This design was run with modified .lib files in place of the original ASAP7 PDK's. Gate delays, capacitances and power were changed (see the excerpt below), so these are not the results of the original ASAP7. The PDK's .lef, .gds and wire RC files are unchanged.

--- config.mk ---
export PLATFORM = asap7
export DESIGN_NAME = branch_resolve_unit
export DESIGN_NICKNAME = d
export VERILOG_FILES = /design/src/rtl/core_pkg.sv /design/src/rtl/bht_2bit.sv /design/src/rtl/branch_resolve_unit.sv
export SDC_FILE = /design/constraint.sdc
export NUM_CORES = 1
export LEC_CHECK = 0
export ABC_AREA = 1
export BUFFER_PORTS_ARGS = -buffer_cell BUFx2_ASAP7_75t_R
export CAP_MARGIN = 20
export CELL_PAD_IN_SITES_DETAIL_PLACEMENT = 2
export CELL_PAD_IN_SITES_GLOBAL_PLACEMENT = 2
export CORE_MARGIN = 1.2
export CORE_UTILIZATION = 36
export CORNER = TC
export CTS_BUF_LIST = BUFx8_ASAP7_75t_R
export CTS_CLUSTER_SIZE = 40
export DETAILED_ROUTE_END_ITERATION = 7
export PLACE_DENSITY = 0.86
export SYNTH_ARGS = -nofsm -noshare
export SYNTH_HDL_FRONTEND = slang
export SYNTH_SLANG_ARGS = --single-unit
export TC_NLDM_LIB_FILES = /design/modified/asap7sc7p5t_AO_RVT_TT_nldm_211120.lib /design/modified/asap7sc7p5t_INVBUF_RVT_TT_nldm_220122.lib /design/modified/asap7sc7p5t_OA_RVT_TT_nldm_211120.lib /design/modified/asap7sc7p5t_SIMPLE_RVT_TT_nldm_211120.lib /design/modified/asap7sc7p5t_SEQ_RVT_TT_nldm_220123.lib
--- constraint.sdc ---
# times in ps, capacitances in fF
create_clock -name clk -period 310 [get_ports clk]
set_input_delay 15.5 -clock clk [delete_from_list [all_inputs] [get_ports clk]]
set_output_delay 15.5 -clock clk [all_outputs]
set_load 1 [all_outputs]
--- src/rtl/core_pkg.sv ---
// core_pkg: shared branch funct3 encodings, BHT counter type and the taken decode.
package core_pkg;

    localparam logic [2:0] F3_BEQ  = 3'b000;
    localparam logic [2:0] F3_BNE  = 3'b001;
    localparam logic [2:0] F3_BLT  = 3'b100;
    localparam logic [2:0] F3_BGE  = 3'b101;
    localparam logic [2:0] F3_BLTU = 3'b110;
    localparam logic [2:0] F3_BGEU = 3'b111;

    typedef logic [1:0] bht_ctr_t;

    localparam bht_ctr_t BHT_RESET = 2'b01;

    // funct3 bit0 inverts the base test; 010/011 are not branches and resolve not taken
    function automatic logic branch_taken(input logic [2:0] f3, input logic less, input logic equal);
        return f3[2] ? (less ^ f3[0]) : (f3[1] ? 1'b0 : (equal ^ f3[0]));
    endfunction

    function automatic logic branch_illegal(input logic [2:0] f3);
        return f3 == 3'b010 || f3 == 3'b011;
    endfunction

endpackage

--- src/rtl/bht_2bit.sv ---
// bht_2bit: array of 2-bit saturating direction counters.
//   clk, rst_n        clock, async active-low reset (all counters to BHT_RESET)
//   rd_idx / rd_taken combinational lookup, returns counter MSB
//   wr_en, wr_idx     update strobe and index
//   wr_taken          1 = count up, 0 = count down (both saturate)
module bht_2bit
    import core_pkg::*;
#(
    parameter int ENTRIES = 64,
    localparam int IDX_W = $clog2(ENTRIES)
) (
    input  logic             clk,
    input  logic             rst_n,
    input  logic [IDX_W-1:0] rd_idx,
    output logic             rd_taken,
    input  logic             wr_en,
    input  logic [IDX_W-1:0] wr_idx,
    input  logic             wr_taken
);

    bht_ctr_t ctr [ENTRIES];
    bht_ctr_t cur;

    // reads see the stored value; a same-cycle write lands only at the edge
    assign rd_taken = ctr[rd_idx][1];
    assign cur = ctr[wr_idx];

    always_ff @(posedge clk or negedge rst_n) begin
        if (!rst_n) begin
            for (int i = 0; i < ENTRIES; i++) ctr[i] <= BHT_RESET;
        end else if (wr_en) begin
            ctr[wr_idx] <= wr_taken ? (cur == 2'b11 ? cur : cur + 2'd1)
                                    : (cur == 2'b00 ? cur : cur - 2'd1);
        end
    end

endmodule

--- src/rtl/branch_resolve_unit.sv ---
// branch_resolve_unit: EX-stage branch/jump resolution, registered redirect, BHT and perf counters.
//   ex_*            EX instruction, its prediction and comparator flags (br_less/br_equal)
//   br_unsigned     comparator mode select, straight from funct3[1]
//   if_pc           IF lookup address -> if_pred_taken
//   redirect_valid/redirect_pc/flush   one-cycle registered redirect on mispredict
//   illegal_br      one-cycle pulse for a resolved branch with funct3 010/011
//   branch_cnt/mispred_cnt             resolved branches and branch mispredicts
module branch_resolve_unit
    import core_pkg::*;
#(
    parameter int BHT_ENTRIES = 64,
    parameter int CNT_W = 32
) (
    input  logic             clk,
    input  logic             rst_n,
    input  logic             ex_valid,
    input  logic             ex_stall,
    input  logic             ex_is_branch,
    input  logic             ex_is_jal,
    input  logic             ex_is_jalr,
    input  logic [2:0]       ex_funct3,
    input  logic [31:0]      ex_pc,
    input  logic [31:0]      ex_target,
    input  logic             ex_pred_taken,
    input  logic             br_less,
    input  logic             br_equal,
    output logic             br_unsigned,
    input  logic [31:0]      if_pc,
    output logic             if_pred_taken,
    output logic             redirect_valid,
    output logic [31:0]      redirect_pc,
    output logic             flush,
    output logic             illegal_br,
    output logic [CNT_W-1:0] branch_cnt,
    output logic [CNT_W-1:0] mispred_cnt
);

    localparam int IDX_W = $clog2(BHT_ENTRIES);

    logic        resolve, br_tk, br_ill, br_mis, jalr_only, taken, mispred;
    logic [31:0] target;
    logic        unused_pc;

    assign br_unsigned = ex_funct3[1];
    assign br_tk       = branch_taken(ex_funct3, br_less, br_equal);
    assign br_ill      = branch_illegal(ex_funct3);
    assign br_mis      = br_tk != ex_pred_taken;
    // the cycle after a redirect carries a wrong-path instruction; ignore it
    assign resolve     = ex_valid & !ex_stall & !redirect_valid & (ex_is_branch | ex_is_jal | ex_is_jalr);
    assign jalr_only   = ex_is_jalr & !ex_is_branch & !ex_is_jal;
    assign taken       = !ex_is_branch | br_tk;
    assign mispred     = ex_is_branch ? br_mis : (ex_is_jal ? !ex_pred_taken : 1'b1);
    assign target      = taken ? {ex_target[31:1], ex_target[0] & !jalr_only} : ex_pc + 32'd4;
    assign unused_pc   = ^{if_pc[31:IDX_W+2], if_pc[1:0]};

    bht_2bit #(.ENTRIES(BHT_ENTRIES)) u_bht (
        .clk      (clk),
        .rst_n    (rst_n),
        .rd_idx   (if_pc[IDX_W+1:2]),
        .rd_taken (if_pred_taken),
        .wr_en    (resolve & ex_is_branch & !br_ill),
        .wr_idx   (ex_pc[IDX_W+1:2]),
        .wr_taken (br_tk)
    );

    always_ff @(posedge clk or negedge rst_n) begin
        if (!rst_n) begin
            redirect_valid <= 1'b0;
            flush          <= 1'b0;
            illegal_br     <= 1'b0;
            redirect_pc    <= '0;
            branch_cnt     <= '0;
            mispred_cnt    <= '0;
        end else begin
            redirect_valid <= resolve & mispred;
            flush          <= resolve & mispred;
            illegal_br     <= resolve & ex_is_branch & br_ill;
            if (resolve & mispred) redirect_pc <= target;
            if (resolve & ex_is_branch) begin
                branch_cnt <= branch_cnt + CNT_W'(1);
                if (br_mis) mispred_cnt <= mispred_cnt + CNT_W'(1);
            end
        end
    end

endmodule

--- asap7_excerpts/config.mk ---
# Excerpt of asap7/config.mk
# A value set with ?= is a default, which the design's own settings replace.
export DONT_USE_CELLS          = *x1p*_ASAP7* *xp*_ASAP7*
export DONT_USE_CELLS          += SDF* ICG*
export MIN_ROUTING_LAYER       ?= M2
export MIN_CLK_ROUTING_LAYER   ?= M4
export MAX_ROUTING_LAYER       ?= M7
--- asap7_excerpts/tech.lef ---
# Excerpt of asap7/lef/asap7_tech_1x_201209.lef
LAYER M1
  TYPE ROUTING ;
  DIRECTION VERTICAL ;
  PITCH 0.036 ;
  WIDTH 0.018 ;
END M1
LAYER M2
  TYPE ROUTING ;
  DIRECTION HORIZONTAL ;
  WIDTH 0.018 ;
  PITCH 0.045 0.036 ;
END M2
LAYER M3
  TYPE ROUTING ;
  DIRECTION VERTICAL ;
  PITCH 0.036 ;
  WIDTH 0.018 ;
END M3
LAYER M4
  TYPE ROUTING ;
  DIRECTION HORIZONTAL ;
  PITCH 0.048 ;
  WIDTH 0.024 ;
END M4
LAYER M5
  TYPE ROUTING ;
  DIRECTION VERTICAL ;
  PITCH 0.048 ;
  WIDTH 0.024 ;
END M5
LAYER M6
  TYPE ROUTING ;
  DIRECTION HORIZONTAL ;
  PITCH 0.064 ;
  WIDTH 0.032 ;
END M6
LAYER M7
  TYPE ROUTING ;
  DIRECTION VERTICAL ;
  PITCH 0.064 ;
  WIDTH 0.032 ;
  TYPE ROUTING ;
  DIRECTION VERTICAL ;
END M7
# Excerpt of asap7/lef/asap7sc7p5t_28_R_1x_220121a.lef
SITE asap7sc7p5t
  CLASS CORE ;
  SIZE 0.054 BY 0.270 ;
END asap7sc7p5t
--- asap7_excerpts/setRC.tcl ---
# Excerpt of asap7/setRC.tcl
# kohm/um and fF/um, for estimates until the routed wires are extracted.
set_layer_rc -layer M2 -resistance 4.62311E-02 -capacitance 1.84542E-01
set_layer_rc -layer M3 -resistance 3.63251E-02 -capacitance 1.53955E-01
set_layer_rc -layer M4 -resistance 2.03083E-02 -capacitance 1.89434E-01
set_layer_rc -layer M5 -resistance 1.93005E-02 -capacitance 1.71593E-01
set_layer_rc -layer M6 -resistance 1.18619E-02 -capacitance 1.76146E-01
set_layer_rc -layer M7 -resistance 1.25311E-02 -capacitance 1.47030E-01
set_wire_rc -signal -resistance 3.23151E-02 -capacitance 1.73323E-01
set_wire_rc -clock -resistance 5.13971E-02 -capacitance 1.44549E-01
--- asap7_excerpts/modified/cells.lib ---
/* Modified .lib (not the original ASAP7 values) */
/* An excerpt, not the whole library; the values are the modified ones that the flow read. Cells:
   for some kinds of gate, the type with the most total area after synthesis of run 1. Some cells of
   the worst setup path after layout of run 1 are included. Some of that path's arcs have their
   delay table, with only the index points near the path's slews and loads. Where several tables fit
   an arc's edges, the slowest sets its delay; tables that set no delay on this path are left out.
   The other tables are samples, cut to their first index points. Units and nominal conditions, the
   same in each file, are given once. Other cells, attributes and tables are omitted. */
/* /design/modified/asap7sc7p5t_AO_RVT_TT_nldm_211120.lib (modified) */
library (asap7sc7p5t_AO_RVT_TT_nldm_211120) {
  delay_model : table_lookup;
  capacitive_load_unit (1,ff);
  leakage_power_unit : "1pW";
  time_unit : "1ps";
  voltage_unit : "1V";
  nom_voltage : 0.7;
  lu_table_template (delay_template_7x7_x1) {
    variable_1 : input_net_transition;
    variable_2 : total_output_net_capacitance;
  }
  power_lut_template (power_template_7x7_x1) {
    variable_1 : input_transition_time;
    variable_2 : total_output_net_capacitance;
  }
  cell (AO21x1_ASAP7_75t_R) {
    area : 0.08748;
    leakage_power () {
      value : 228.106;
    }
    pin (Y) {
      direction : output;
      function : "(A1 * A2) + (B)";
      internal_power () {
        related_pin : "B";
        when : "(!A1 * !A2)";
        rise_power (power_template_7x7_x1) {
          index_1 ("5, 10");
          index_2 ("0.72, 1.44, 2.88");
          values ( \
            "0.101072, 0.105126, 0.108445", \
            "0.096912, 0.100737, 0.104178" \
          );
        }
      }
    }
    pin (A1) {
      direction : input;
      capacitance : 0.500422;
    }
    pin (A2) {
      direction : input;
      capacitance : 0.513018;
    }
    pin (B) {
      direction : input;
      capacitance : 0.513663;
    }
  }
  cell (AO21x2_ASAP7_75t_R) {
    area : 0.10206;
    pin (Y) {
      direction : output;
      function : "(A1 * A2) + (B)";
      timing () {
        related_pin : "B";
        timing_sense : positive_unate;
        timing_type : combinational;
        when : "(!A1 * A2)";
        cell_fall (delay_template_7x7_x1) {
          index_1 ("5, 10, 20");
          index_2 ("5.76, 11.52, 23.04");
          values ( \
            "38.7611, 50.0528, 71.3755", \
            "40.1686, 51.4638, 72.7892", \
            "43.0653, 54.3598, 75.6915" \
          );
        }
      }
    }
    pin (A1) {
      direction : input;
      capacitance : 0.500705;
    }
    pin (A2) {
      direction : input;
      capacitance : 0.51462;
    }
    pin (B) {
      direction : input;
      capacitance : 0.515201;
    }
  }
}
/* /design/modified/asap7sc7p5t_INVBUF_RVT_TT_nldm_220122.lib (modified) */
library (asap7sc7p5t_INVBUF_RVT_TT_nldm_211120) {
  lu_table_template (delay_template_7x7_x1) {
    variable_1 : input_net_transition;
    variable_2 : total_output_net_capacitance;
  }
  cell (BUFx6f_ASAP7_75t_R) {
    area : 0.1458;
    leakage_power () {
      value : 1043.64;
    }
    pin (Y) {
      direction : output;
      function : "A";
      timing () {
        related_pin : "A";
        timing_sense : positive_unate;
        timing_type : combinational;
        cell_rise (delay_template_7x7_x1) {
          index_1 ("20, 40");
          index_2 ("2.88, 5.76, 11.52");
          values ( \
            "20.12, 22.5748, 26.9006", \
            "25.2045, 27.7345, 32.1078" \
          );
        }
      }
    }
    pin (A) {
      direction : input;
      capacitance : 0.805923;
    }
  }
  cell (INVx1_ASAP7_75t_R) {
    area : 0.04374;
    leakage_power () {
      value : 124.827;
    }
    pin (Y) {
      direction : output;
      function : "!A";
    }
    pin (A) {
      direction : input;
      capacitance : 0.638526;
    }
  }
  cell (INVx5_ASAP7_75t_R) {
    area : 0.10206;
    pin (Y) {
      direction : output;
      function : "!A";
      timing () {
        related_pin : "A";
        timing_sense : negative_unate;
        timing_type : combinational;
        cell_rise (delay_template_7x7_x1) {
          index_1 ("20, 40");
          index_2 ("5.76, 11.52, 23.04");
          values ( \
            "11.7237, 16.0732, 23.9217", \
            "15.8365, 21.7329, 30.5663" \
          );
        }
      }
    }
    pin (A) {
      direction : input;
      capacitance : 2.99471;
    }
  }
}
/* /design/modified/asap7sc7p5t_OA_RVT_TT_nldm_211120.lib (modified) */
library (asap7sc7p5t_OA_RVT_TT_nldm_211120) {
  lu_table_template (delay_template_7x7_x1) {
    variable_1 : input_net_transition;
    variable_2 : total_output_net_capacitance;
  }
  power_lut_template (power_template_7x7_x1) {
    variable_1 : input_transition_time;
    variable_2 : total_output_net_capacitance;
  }
  cell (OAI21x1_ASAP7_75t_R) {
    area : 0.11664;
    leakage_power () {
      value : 184.912;
    }
    pin (Y) {
      direction : output;
      function : "(!A1 * !A2) + (!B)";
      timing () {
        related_pin : "B";
        timing_sense : negative_unate;
        timing_type : combinational;
        when : "(!A1 * A2)";
        cell_fall (delay_template_7x7_x1) {
          index_1 ("10, 20, 40");
          index_2 ("0.72, 1.44, 2.88");
          values ( \
            "9.22649, 11.1695, 15.1357", \
            "11.6729, 14.1059, 18.2106", \
            "15.0198, 18.2769, 23.5587" \
          );
        }
      }
      internal_power () {
        related_pin : "B";
        when : "(!A1 * A2)";
        rise_power (power_template_7x7_x1) {
          index_1 ("5, 10");
          index_2 ("0.72, 1.44");
          values ( \
            "0.476022, 0.481135", \
            "0.462157, 0.471416" \
          );
        }
      }
    }
    pin (A1) {
      direction : input;
      capacitance : 1.04566;
    }
    pin (A2) {
      direction : input;
      capacitance : 0.895347;
    }
    pin (B) {
      direction : input;
      capacitance : 1.17565;
    }
  }
}
/* /design/modified/asap7sc7p5t_SIMPLE_RVT_TT_nldm_211120.lib (modified) */
library (asap7sc7p5t_SIMPLE_RVT_TT_nldm_211120) {
  lu_table_template (delay_template_7x7_x1) {
    variable_1 : input_net_transition;
    variable_2 : total_output_net_capacitance;
  }
  cell (AND3x1_ASAP7_75t_R) {
    area : 0.08748;
    leakage_power () {
      value : 189.429;
    }
    pin (Y) {
      direction : output;
      function : "(A * B * C)";
      timing () {
        related_pin : "A";
        timing_sense : positive_unate;
        timing_type : combinational;
        cell_rise (delay_template_7x7_x1) {
          index_1 ("5, 10");
          index_2 ("0.72, 1.44, 2.88");
          values ( \
            "27.16, 31.8501, 39.8712", \
            "28.7668, 33.5156, 41.4445" \
          );
        }
      }
    }
    pin (A) {
      direction : input;
      capacitance : 0.477702;
    }
    pin (B) {
      direction : input;
      capacitance : 0.447942;
    }
    pin (C) {
      direction : input;
      capacitance : 0.447355;
    }
  }
  cell (NAND2x2_ASAP7_75t_R) {
    area : 0.1458;
    leakage_power () {
      value : 503.62;
    }
    pin (Y) {
      direction : output;
      function : "(!A) + (!B)";
      timing () {
        related_pin : "A";
        timing_sense : negative_unate;
        timing_type : combinational;
        cell_fall (delay_template_7x7_x1) {
          index_1 ("5, 10, 20");
          index_2 ("2.88, 5.76, 11.52");
          values ( \
            "14.4317, 20.7232, 33.2289", \
            "16.4543, 22.77, 35.2863", \
            "19.6818, 26.4664, 39.0134" \
          );
        }
      }
    }
    pin (A) {
      direction : input;
      capacitance : 1.74907;
    }
    pin (B) {
      direction : input;
      capacitance : 1.85596;
    }
  }
  cell (NOR2x1_ASAP7_75t_R) {
    area : 0.08748;
    leakage_power () {
      value : 123.094;
    }
    pin (Y) {
      direction : output;
      function : "(!A * !B)";
    }
    pin (A) {
      direction : input;
      capacitance : 0.841142;
    }
    pin (B) {
      direction : input;
      capacitance : 0.854431;
    }
  }
  cell (NOR2x2_ASAP7_75t_R) {
    area : 0.1458;
    pin (Y) {
      direction : output;
      function : "(!A * !B)";
      timing () {
        related_pin : "B";
        timing_sense : negative_unate;
        timing_type : combinational;
        cell_rise (delay_template_7x7_x1) {
          index_1 ("10, 20, 40, 80");
          index_2 ("2.88, 5.76, 11.52");
          values ( \
            "18.0228, 26.1094, 41.9031", \
            "22.414, 30.5028, 46.4204", \
            "28.694, 39.1286, 55.4925", \
            "37.144, 51.3363, 72.8582" \
          );
        }
      }
    }
    pin (A) {
      direction : input;
      capacitance : 1.62186;
    }
    pin (B) {
      direction : input;
      capacitance : 1.7227;
    }
  }
  cell (OR3x1_ASAP7_75t_R) {
    area : 0.08748;
    leakage_power () {
      value : 177.816;
    }
    pin (Y) {
      direction : output;
      function : "(A) + (B) + (C)";
    }
    pin (A) {
      direction : input;
      capacitance : 0.431802;
    }
    pin (B) {
      direction : input;
      capacitance : 0.403735;
    }
    pin (C) {
      direction : input;
      capacitance : 0.403944;
    }
  }
  cell (OR3x2_ASAP7_75t_R) {
    area : 0.10206;
    pin (Y) {
      direction : output;
      function : "(A) + (B) + (C)";
      timing () {
        related_pin : "A";
        timing_sense : positive_unate;
        timing_type : combinational;
        cell_fall (delay_template_7x7_x1) {
          index_1 ("5, 10, 20, 40");
          index_2 ("1.44, 2.88, 5.76, 11.52, 23.04");
          values ( \
            "39.5717, 44.6002, 52.6067, 65.9327, 89.8455", \
            "40.8534, 45.8715, 53.8844, 67.2369, 91.1688", \
            "43.994, 49.0071, 57.0252, 70.4046, 94.3291", \
            "51.3964, 56.3867, 64.3897, 77.743, 101.677" \
          );
        }
      }
    }
    pin (A) {
      direction : input;
      capacitance : 0.431766;
    }
    pin (B) {
      direction : input;
      capacitance : 0.402312;
    }
    pin (C) {
      direction : input;
      capacitance : 0.423743;
    }
  }
  cell (TIEHIx1_ASAP7_75t_R) {
    area : 0.04374;
    leakage_power () {
      value : 1.15742;
    }
    pin (H) {
      direction : output;
      function : "1";
    }
  }
  cell (XOR2x2_ASAP7_75t_R) {
    area : 0.16038;
    leakage_power () {
      value : 373.3;
    }
    pin (Y) {
      direction : output;
      function : "(A * !B) + (!A * B)";
      timing () {
        related_pin : "A";
        timing_sense : positive_unate;
        timing_type : combinational;
        when : "!B";
        cell_rise (delay_template_7x7_x1) {
          index_1 ("5, 10, 20");
          index_2 ("1.44, 2.88");
          values ( \
            "25.757, 30.1253", \
            "27.1058, 31.4711", \
            "29.6069, 33.9518" \
          );
        }
      }
    }
    pin (A) {
      direction : input;
      capacitance : 0.672211;
    }
    pin (B) {
      direction : input;
      capacitance : 0.709583;
    }
  }
}
/* /design/modified/asap7sc7p5t_SEQ_RVT_TT_nldm_220123.lib (modified) */
library (asap7sc7p5t_SEQ_RVT_TT_nldm_220123) {
  lu_table_template (delay_template_7x7) {
    variable_1 : input_net_transition;
    variable_2 : total_output_net_capacitance;
  }
  power_lut_template (passive_power_template_7x1) {
    variable_1 : input_transition_time;
  }
  cell (DFFASRHQNx1_ASAP7_75t_R) {
    area : 0.37908;
    leakage_power () {
      value : 476.116;
    }
    pin (QN) {
      direction : output;
      function : "IQN";
      timing () {
        related_pin : "CLK";
        timing_sense : non_unate;
        timing_type : rising_edge;
        cell_rise (delay_template_7x7) {
          index_1 ("10, 20");
          index_2 ("0.72, 1.44, 2.88");
          values ( \
            "61.4924, 67.5069, 77.4073", \
            "65.3847, 71.4192, 81.3089" \
          );
        }
      }
    }
    pin (CLK) {
      direction : input;
      capacitance : 0.310142;
      internal_power () {
        when : "(!D * !RESETN * !SETN * !QN)";
        rise_power (passive_power_template_7x1) {
          index_1 ("5, 10");
          values ( \
            "0.242983, 0.240338" \
          );
        }
      }
    }
    pin (D) {
      direction : input;
      capacitance : 0.376325;
    }
    pin (RESETN) {
      direction : input;
      capacitance : 0.495659;
    }
    pin (SETN) {
      direction : input;
      capacitance : 0.723232;
    }
    ff (IQN,IQNN) {
      clear : "!SETN";
      clocked_on : "CLK";
      next_state : "!D";
      preset : "!RESETN";
    }
  }
}
(results with the modified .lib)
Cells and area after synthesis of run 1, for the excerpt's cell types
{ "synth_cell_usage": {"columns": ["lib_cell", "count", "total_area_um2"], "rows": [
  ["DFFASRHQNx1", 226, 85.672],
  ["OAI21x1", 228, 26.594],
  ["AO21x1", 174, 15.222],
  ["NOR2x1", 155, 13.559],
  ["INVx1", 254, 11.110],
  ["XOR2x2", 61, 9.783],
  ["NAND2x2", 64, 9.331],
  ["AND3x1", 87, 7.611],
  ["BUFx6f", 51, 7.436],
  ["OR3x1", 61, 5.336],
  ["NOR2x2", 7, 1.021],
  ["AO21x2", 1, 0.102],
  ["INVx5", 1, 0.102],
  ["OR3x2", 1, 0.102],
  ["TIEHIx1", 1, 0.044],
  ["other types (24)", 424, 45.533],
  ["total", 1796, 238.558]
]} }

Cell delays on the worst setup path of the routed design of run 1
Loads are pin plus wire capacitance. Wire resistance can move a delay away from a plain table lookup.
{ "layout_path_start": {"kind": "reg2reg", "launch_clock_arrival_ps": 83.2} }
{ "layout_arcs": {"columns": ["lib_cell", "pins", "edges", "wire_delay_in_ps", "input_slew_ps", "fanout", "load_cap_fF", "arc_delay_ps"], "rows": [
  ["DFFASRHQNx1", "CLK -> QN", "rise -> rise", 0.0, 15.6, 1, 2.50, 76.8],
  ["INVx3", "A -> Y", "rise -> fall", 0.4, 42.3, 2, 1.60, 9.8],
  ["OR3x2", "A -> Y", "fall -> fall", 0.1, 10.9, 2, 3.16, 46.8],
  ["NOR2x2", "B -> Y", "fall -> rise", 0.4, 25.1, 2, 3.05, 24.5],
  ["INVx3", "A -> Y", "rise -> fall", 0.2, 30.1, 2, 1.96, 9.2],
  ["AO21x2", "B -> Y", "fall -> fall", 0.3, 10.2, 4, 6.82, 40.8],
  ["INVx5", "A -> Y", "fall -> rise", 3.0, 36.5, 5, 7.94, 16.4],
  ["BUFx6f", "A -> Y", "rise -> rise", 2.2, 22.8, 1, 2.31, 20.2],
  ["NAND2x2", "A -> Y", "rise -> fall", 0.5, 8.5, 8, 5.46, 21.0],
  ["OR3x2", "A -> Y", "fall -> fall", 1.4, 32.7, 4, 6.90, 63.8],
  ["NAND2x2", "B -> Y", "fall -> rise", 0.9, 42.8, 1, 1.83, 29.7],
  ["OAI21x1", "B -> Y", "rise -> fall", 0.3, 31.3, 1, 0.61, 13.1]
]} }
{ "layout_path_end": {"arrival_ps": 465.1, "t_required_ps": 382.1, "setup_slack_ps": -83.0} }

(results with the modified .lib)
==> metrics, run 1 <==
initial drt markers=415; CP required=382 ps; Wirelength per Cell=3.89 um; Synth Instances=1796; Layout area overhead=35.4%; Rows=94; effective utilization at floorplan=36.6%; CTS clk-pin slew, worst paths=16 ps; failing checks=setup timing; Final setup viols=218; Crit-path slowest cell=DFFASRHQNx1; Peak VDD IR=3.16 mV; diodes inserted=0; FF-to-FF End=u_bht.ctr[22]; actual slew at the worst max-slew pin=210 ps; ys flop type=DFFASRHQNx1; status=finished with violations; number of global-route vias before repair=19900; DP Area=286 um^2; dpl cells=2524; Max Freq=2540 MHz; DR pass1 iterations=4; hold path cells=6; endpoint class of the critical path=register; die area=792 um^2; Vias=22000; largest net degree at the start of global routing=61; WHS=3.76 ps; GR Util All Layers=14.5%; relative max-transition margin=34.3%; CTS Buf Count=38; clk buf depth=3; pwr dens=8520 nW/um^2; # IOs=210; CP delay by family, top=simple AND/OR/NAND/NOR gates; Die Ht=28.1 um; Total Wirelength=10800 um; synthesis-stage register bit count=226; Multi-input gate area=129 um^2; Crit path buffers/inverters=4; CP peak stage delay=77 ps; core area=651 um^2; DRC viols=0; Antenna Nets Post-Route=0; reg2reg path depth=11; RSZ-0062 raised after global routing=true; cell at the root of the clock tree=BUFx8; CTS tree=done; synth unique cells=39; worst skew pair latency=83 ps; Yosys Warn Count=1; Final Hold Viols=0; Post-Route Skew=6.79 ps; Setup WS post-layout=-83.0 ps; Power Total=2.75 mW; fin cells=2781; WL M3=6060 um; CP arrival=465 ps; max-cap violation count=0; fin crit period=393 ps; critical path class=register to register; post-route cell area=323 um^2; Post-synth ARST share=100%; Worst Hold Launch=ex_target[26]; max-slew violations=0; crit-path cells=INVx3 > OR3x2 > NOR2x2 > INVx3 > AO21x2 > INVx5 > BUFx6f > NAND2x2 > OR3x2 > NAND2x2 > OAI21x1; first-pass GRT wire length=14000 um; Cell Area, Synth=239 um^2; crit-path max FO=8; R2R Path Start=flush; setup TNS=-11060 ps; Worst Hold Path EP=redirect_pc[26]; Die Wd=28.1 um; Avg Cell Area, Syn=0.133 um^2; min-delay worst type=input port to register; worst reg2reg setup slack=-83 ps; fill cell count=4131; clk sinks=226; sequential cell area fraction in the yosys report=35.9%; vias per cell=7.90; period utilization=127%; routed wl M4=1010 um; fin util=49.6%; most common cell after layout, fill and taps aside=BUFx2; leak pwr=680 nW; port buffer count=183; gr ovfl total=0; crit start category=register; pre-CTS setup slack=-68.2 ps; register area=85.7 um^2; Nets=2625; gpl congestion=0.613; H-tree Lvls=2; fraction of layout cells with a size suffix above 1=37.9%; most frequent cells in the layout=BUFx2 (289), INVx1 (267), BUFx6f (263); detailed placement HPWL=5480 um; DRT M2 WL=3380 um
[how the worst max path moves through the flow]
stage	slack, ps	from	cells after the start	endpoint
after floorplan	-31	flush	11	u_bht.ctr[66]
after global placement	-61	flush	11	u_bht.ctr[69]
after detailed placement	-68	flush	11	u_bht.ctr[74]
after CTS	-59	u_bht.ctr[79]	8	if_pred_taken
after global routing	-84	flush	11	u_bht.ctr[74]
final	-83	flush	11	u_bht.ctr[22]
[where the power goes]
group | switching, mW | leakage [nW] | internal, mW | total (mW)
combinational | 0.558 | 587 | 0.546 | 1.11
clock | 0.327 | 30.9 | 0.473 | 0.800
sequential | 0.116 | 61.9 | 0.732 | 0.848
[metal layers]
metal | global-route usage [%] | up-vias
M1 | - | 7050
M2 | 28.9 | 12900
M3 | 34.5 | 1787
M4 | 3.27 | 279
M5 | 2.78 | 2
M6 | 0 | 0
M7 | 0 | -
[repair_timing]
item,4_1_cts,5_1_grt
hold buffers,105,6
cloned,12,6
gates resized for setup,93,54
endpoints found under the hold margin,96,6
setup endpoints to repair,183,217
setup buffers,44,25
pin swaps,70,56
[flip-flops by register name (all words and copies together) (netlist names)]
signal       cells
mispred_cnt     32
branch_cnt      32
redirect_pc     32
u_bht.ctr      128
illegal_br       1
flush            1
[worst register-to-register path: stages, from the launching register on]
cell and delay [ps]:
DFFASRHQNx1 77, INVx3 10, OR3x2 47, NOR2x2 25
INVx3 9, AO21x2 41, INVx5 19, BUFx6f 22
NAND2x2 21, OR3x2 65, NAND2x2 31, OAI21x1 13
[cell type report]
class / instances / area share [%]
Clock buffer: 48 / 2.60
Clock inverter: 21 / 0.311
Inverter: 263 / 3.69
Multi-Input combinational cell: 1165 / 40.0
Sequential cell: 226 / 26.5
Tap cell: 236 / 2.13
Tie cell: 226 / 3.06
Timing Repair Buffer: 595 / 21.7
Timing Repair inverter: 1 / 0.0451
[kinds of logic after synthesis]
group           count (synthesis)  synth area share, %
compound gates                530                 24.2
xor+xnor                       69                 4.64
buf+inv                       404                 12.1
flops                         226                 35.9
other cells                     1               0.0183
simple gates                  566                 23.1
[synth_stat cells, drive strengths merged, types with 23 or more instances]
cell / count / area share, %
AND2: 43 / 1.6
AND3: 87 / 3.2
AO21: 175 / 6.4
AOI21: 40 / 2.0
AOI22: 36 / 2.2
BUF: 141 / 7.2
DFFASRHQN: 226 / 36
INV: 263 / 4.9
NAND2: 160 / 7.4
NOR2: 162 / 6.1
OA21: 37 / 1.6
OAI21: 228 / 11
OR3: 62 / 2.3
OR4: 23 / 0.98
XOR2: 61 / 4.1
Power figures use the tool's default switching activity.
==> run 2: changes to the inputs <==
--- a/config.mk
+++ b/config.mk
@@ -11,12 +11,12 @@
 export CELL_PAD_IN_SITES_DETAIL_PLACEMENT = 2
 export CELL_PAD_IN_SITES_GLOBAL_PLACEMENT = 2
 export CORE_MARGIN = 1.2
-export CORE_UTILIZATION = 36
+export CORE_UTILIZATION = 40
 export CORNER = TC
 export CTS_BUF_LIST = BUFx8_ASAP7_75t_R
 export CTS_CLUSTER_SIZE = 40
 export DETAILED_ROUTE_END_ITERATION = 7
-export PLACE_DENSITY = 0.86
+export PLACE_DENSITY = 0.9
 export SYNTH_ARGS = -nofsm -noshare
 export SYNTH_HDL_FRONTEND = slang
 export SYNTH_SLANG_ARGS = --single-unit
==> constraint.sdc (replaced) <==
# times in ps, capacitances in fF
create_clock -name clk -period 435 [get_ports clk]
set_input_delay 21.75 -clock clk [delete_from_list [all_inputs] [get_ports clk]]
set_output_delay 21.75 -clock clk [all_outputs]
set_load 1 [all_outputs]
(results with the modified .lib)
==> run 2 against run 1 <==
  * The flow now finishes without violations
  * Critical path depth did not move
  * Die area fell by 9.2%
  * Clock skew decreased by 2.2 ps
  * Setup slack better by 100 ps
  * Utilization is 3.2 points lower
  * Clock-buffer cell count unchanged
  * First-iteration DRC count fell by 27%
  * Clock power is 33% lower
  * Register-to-register slack improved by 100 ps
  * Cell count decreased by 12%
  * Wire length decreased by 31%
  * Critical path type unchanged
==> metrics, run 2 (same netlist as run 1, synthesis figures left out) <==
die area=719 um^2; # IOs=210; Sw Ratio=34.5%; crit-path cells=INVx3 > OR3x2 > NOR2x2 > BUFx2 > INVx3 > AO21x2 > INVx5 > NAND2x2 > OR3x1 > NAND2x2 > OAI21x1; CTS clk-pin slew, worst paths=13 ps; clk sinks=226; fin util=46.4%; Max Freq=2410 MHz; clk buf depth=3; Layout area overhead=13.8%; Final Hold Viols=0; Post CTS Setup Buffer Count=0; dpl cells=2280; effective utilization at floorplan=40.8%; CP peak stage delay=71 ps; Antenna Nets Post-Route=0; Crit-path slowest cell=DFFASRHQNx1; most flop-heavy register=u_bht.ctr; actual slew at the worst max-slew pin=262 ps; WHS=6.58 ps; Die Ht=26.8 um; diodes inserted=0; Gate power share=33.6%; CP delay by family, top=simple AND/OR/NAND/NOR gates; Int Pwr=1.12 mW; max-cap violation count=0; gr ovfl total=0; initial drt markers=301; critical path class=register to register; clock share of power=31.1%; fin crit period=415 ps; min-delay worst type=input port to register; Crit path buffers/inverters=4; most frequent cells in the layout=BUFx2 (279), INVx1 (262), OAI21x1 (228); Rows=89; GR Util All Layers=12.3%; port buffer count=183; CTS Buf Count=36; leak pwr=406 nW; relative max-transition margin=18.2%; vias per cell=7.70; RSZ-0062 raised after global routing=false; max-slew violations=0; Largest register FFs=128; Sw Pwr=591 uW; pwr dens=6310 nW/um^2; Vias=18700; sequential share of power=35.3%; CP arrival=488 ps; number of global-route vias before repair=18100; first-pass GRT wire length=11200 um; largest net degree at the start of global routing=75; endpoint class of the critical path=register; cell at the root of the clock tree=BUFx8; H-tree Lvls=2; Total Wirelength=7480 um; Final setup viols=0; detailed placement HPWL=4630 um; DRC viols=0; most common cell after layout, fill and taps aside=BUFx2; Nets=2346; gpl congestion=0.579; crit start category=register; worst skew pair latency=82 ps; period utilization=95.5%; Post-Route Skew=4.62 ps; Peak VDD IR=1.65 mV; fin cells=2435; Die Wd=26.8 um; core area=585 um^2; DR pass1 iterations=4; CP required=508 ps; CTS tree=done; worst reg2reg setup slack=20 ps; Wirelength per Cell=3.07 um; crit-path max FO=8; setup TNS=0 ps; fraction of layout cells with a size suffix above 1=26.8%; status=complete, no violations
-- run 2: changes by cell type in the layout (fill, tap and decap cells not counted), sizes merged --
cell / change
INV: -12
BUF: -276
-- run 2: final timing paths --
kind | start | to | cells past startpoint
worst max-delay path | flush | u_bht.ctr[120] | 11
worst min-delay path | ex_pc[31] | redirect_pc[31] | 5
worst max register to register | flush | u_bht.ctr[120] | 11
worst min register to register | redirect_pc[27] | redirect_pc[27] | 1
max in group asynchronous | rst_n | mispred_cnt[6] | 5
min in group asynchronous | rst_n | u_bht.ctr[76] | 4
-- run 2: per-layer routing --
metal,global-route usage [%],wire [um],vias to the layer above
M6,0,0,0
M3,28.1,4060,1200
M4,2.26,646,183
M1,-,-,6482
M5,2.47,191,0
M2,26.3,2590,10900
M7,0,0,-
-- run 2: power by group through the flow --
stage	logic, mW	clock network [mW]	registers (mW)
3_3_place_gp	0.524	0	0.602
2_1_floorplan	0.424	0	0.586
3_5_place_dp	0.535	0	0.606
6_report	0.576	0.533	0.605
5_1_grt	0.603	0.559	0.610
4_1_cts	0.558	0.525	0.599
-- run 2: metrics by stage --
step	instance area (um^2)	total power, mW	setup slack, ps
after floorplan	248	1.01	79.8
after global placement	256	1.13	20.5
after detailed placement	256	1.14	20.2
after CTS	271	1.68	21.9
after global routing	271	1.77	5.26
final	271	1.71	19.6
-- run 2: layout make-up --
| type | count | area (um^2) |
|---|---|---|
| Fill cell | 3733 | 314 |
| Clock buffer | 48 | 8.40 |
| Tie cell | 226 | 9.89 |
| Inverter | 263 | 11.7 |
| Clock inverter | 10 | 0.467 |
| Sequential cell | 226 | 85.7 |
| Multi-Input combinational cell | 1165 | 124 |
| Tap cell | 178 | 5.19 |
| Timing Repair Buffer | 319 | 26.1 |
-- run 2: repair_timing --
item	4_1_cts	5_1_grt
gates resized for setup	0	0
hold buffers	97	0
endpoints found under the hold margin	88	0
-- run 2: tightest hold or removal path: stages --
cell and delay, ps:
BUFx2 18, OA21x2 17, NOR3x1 19, OAI21x1 9
BUFx2 17
==> run 3: changes to the inputs <==
--- a/config.mk
+++ b/config.mk
@@ -17,6 +17,7 @@
 export CTS_CLUSTER_SIZE = 40
 export DETAILED_ROUTE_END_ITERATION = 7
 export PLACE_DENSITY = 0.9
+export REMOVE_ABC_BUFFERS = 1
 export SYNTH_ARGS = -nofsm -noshare
 export SYNTH_HDL_FRONTEND = slang
 export SYNTH_SLANG_ARGS = --single-unit
(results with the modified .lib)
==> run 3 against run 2 <==
  * Total power is 1.2% higher
  * Utilization is 0.31 points higher
  * Combinational power shrank 0.7%
  * Die area stayed put
  * First-iteration DRC count grew 28%
  * Non-clock buffer count is 7 higher
  * Sequential power about the same
  * Fmax rose by 2.7%
  * Cell area up 0.67%
  * Critical path type unchanged
  * Largest power group unchanged
==> metrics, run 3 (same netlist as run 1, synthesis figures left out) <==
status=complete, no violations; DRT M2 WL=2540 um; DP Area=257 um^2; GR Util All Layers=11.6%; clk buf depth=3; vias per cell=7.43; worst skew pair latency=80 ps; Wirelength per Cell=2.88 um; fraction of layout cells with a size suffix above 1=27.1%; CP arrival=459 ps; first-pass GRT wire length=10600 um; Layout area overhead=14.5%; Post-Route Skew=4.37 ps; most common cell after layout, fill and taps aside=BUFx2; post-route cell area=273 um^2; RSZ-0062 raised after global routing=false; Gate power share=33.0%; most frequent cells in the layout=BUFx2 (279), INVx1 (264), OAI21x1 (228); Peak VDD IR=1.98 mV; clock share of power=32.3%; clk sinks=226; Nets=2354; actual slew at the worst max-slew pin=228 ps; CTS Buf Count=37; critical path class=register to register; DRC viols=0; sequential share of power=34.8%; DR pass1 iterations=5; H-tree Lvls=2; Largest register FFs=128; gpl congestion=0.580; PostCTS Resize Cnt=0; Antenna Nets Post-Route=0; Int Pwr=1.15 mW; M3 Use GR=25.7%; Sw Ratio=33.5%; Die Wd=26.8 um; detailed placement HPWL=4670 um; crit start category=register; cell at the root of the clock tree=BUFx8; max-cap violation count=0; fill cell count=3843; Vias=18200; die area=719 um^2; leak pwr=413 nW; period utilization=93.0%; initial drt markers=385; CP peak stage delay=72 ps; Die Ht=26.8 um; effective utilization at floorplan=40.8%; crit-path max FO=17; busiest grt layer=M3; Final Hold Viols=0; Total Wirelength=7040 um; largest net degree at the start of global routing=52; number of global-route vias before repair=17800; endpoint class of the critical path=register; max-slew violations=0; # IOs=210; pwr dens=6350 nW/um^2; relative max-transition margin=28.7%; Final setup viols=0; gr ovfl total=0; fin util=46.7%; min-delay worst type=input port to register; port buffer count=183; CP required=489 ps; CTS tree=done; Rows=89; most flop-heavy register=u_bht.ctr; WL M3=3720 um; M2 Track Usage GR=25.1%; Max Freq=2470 MHz; core area=585 um^2; grt M4 use=2.52%; routed wl M4=585 um; fin crit period=405 ps; CTS clk-pin slew, worst paths=13 ps; diodes inserted=0; Crit-path slowest cell=DFFASRHQNx1; Sw Pwr=582 uW; crit-path cells=INVx3 > OR3x2 > NOR2x2 > OAI21x1 > INVx1 > AND2x2 > INVx1 > BUFx6f > OAI21x1
[run 3: final cells by class]
class,count,area (um^2),area share (%)
sequential,226,85.7,31.4
timing repair buffer,326,27.2,9.94
clock buffer,52,9.10,3.33
clock inverter,12,0.554,0.203
tie,226,9.89,3.62
inverter,263,11.7,4.29
multi-input combinational,1165,124,45.4
tap,178,5.19,1.90
[run 3: path summary, 6_finish.rpt]
kind | startpoint | to | slack [ps] | depth (start not counted)
setup / recovery | flush | mispred_cnt[20] | 30 | 9
hold / removal | ex_pc[28] | redirect_pc[28] | 7 | 5
setup reg to reg | flush | mispred_cnt[20] | 30 | 9
hold reg to reg | redirect_pc[25] | redirect_pc[25] | 63 | 1
max in group asynchronous | rst_n | u_bht.ctr[76] | 248 | 6
min in group asynchronous | rst_n | u_bht.ctr[10] | 21 | 5
[run 3: what timing repair did]
action / in CTS / in global routing
endpoints found under the setup margin: 0 / 0
endpoints found under the hold margin: 95 / 2
setup buffers: 0 / 0
hold buffers: 95 / 2
[run 3: through the flow]
step | total power [mW] | setup slack (ps) | instances | hold WS, ps | setup TNS [ps]
after floorplan | 0.959 | -247 | 1880 | -9.18 | -27339
after CTS | 1.72 | 33.1 | 2446 | 0.0320 | 0
after global routing | 1.80 | 16.8 | 2448 | 1.30 | 0
after global placement | 1.13 | 38.2 | 2287 | 39.8 | 0
final | 1.73 | 30.4 | 2448 | 7.04 | 0
after detailed placement | 1.15 | 36.5 | 2287 | 41.2 | 0
[run 3: per-layer routing]
metal	vias up	part of all wire, %
M1	6503	-
M2	10500	36
M3	1008	53
M4	173	8.3
M5	2	2.9
M6	0	0
M7	-	0
[run 3: critical path, delay by kind of cell, from the launching register on]
kind                   cells  cell delay, ps
DFF                        1              72
AOI/OAI and AO/OA          2              39
and+or+nand+nor            3             126
buffers and inverters      4             134
[run 3: power groups by stage]
| stage | sequential, mW | clock, mW | combinational (mW) |
|---|---|---|---|
| finish | 0.603 | 0.559 | 0.572 |
| global route | 0.609 | 0.589 | 0.602 |
| CTS | 0.598 | 0.557 | 0.562 |
| detailed placement | 0.605 | 0 | 0.541 |
| global placement | 0.602 | 0 | 0.530 |
| floorplan | 0.590 | 0 | 0.369 |
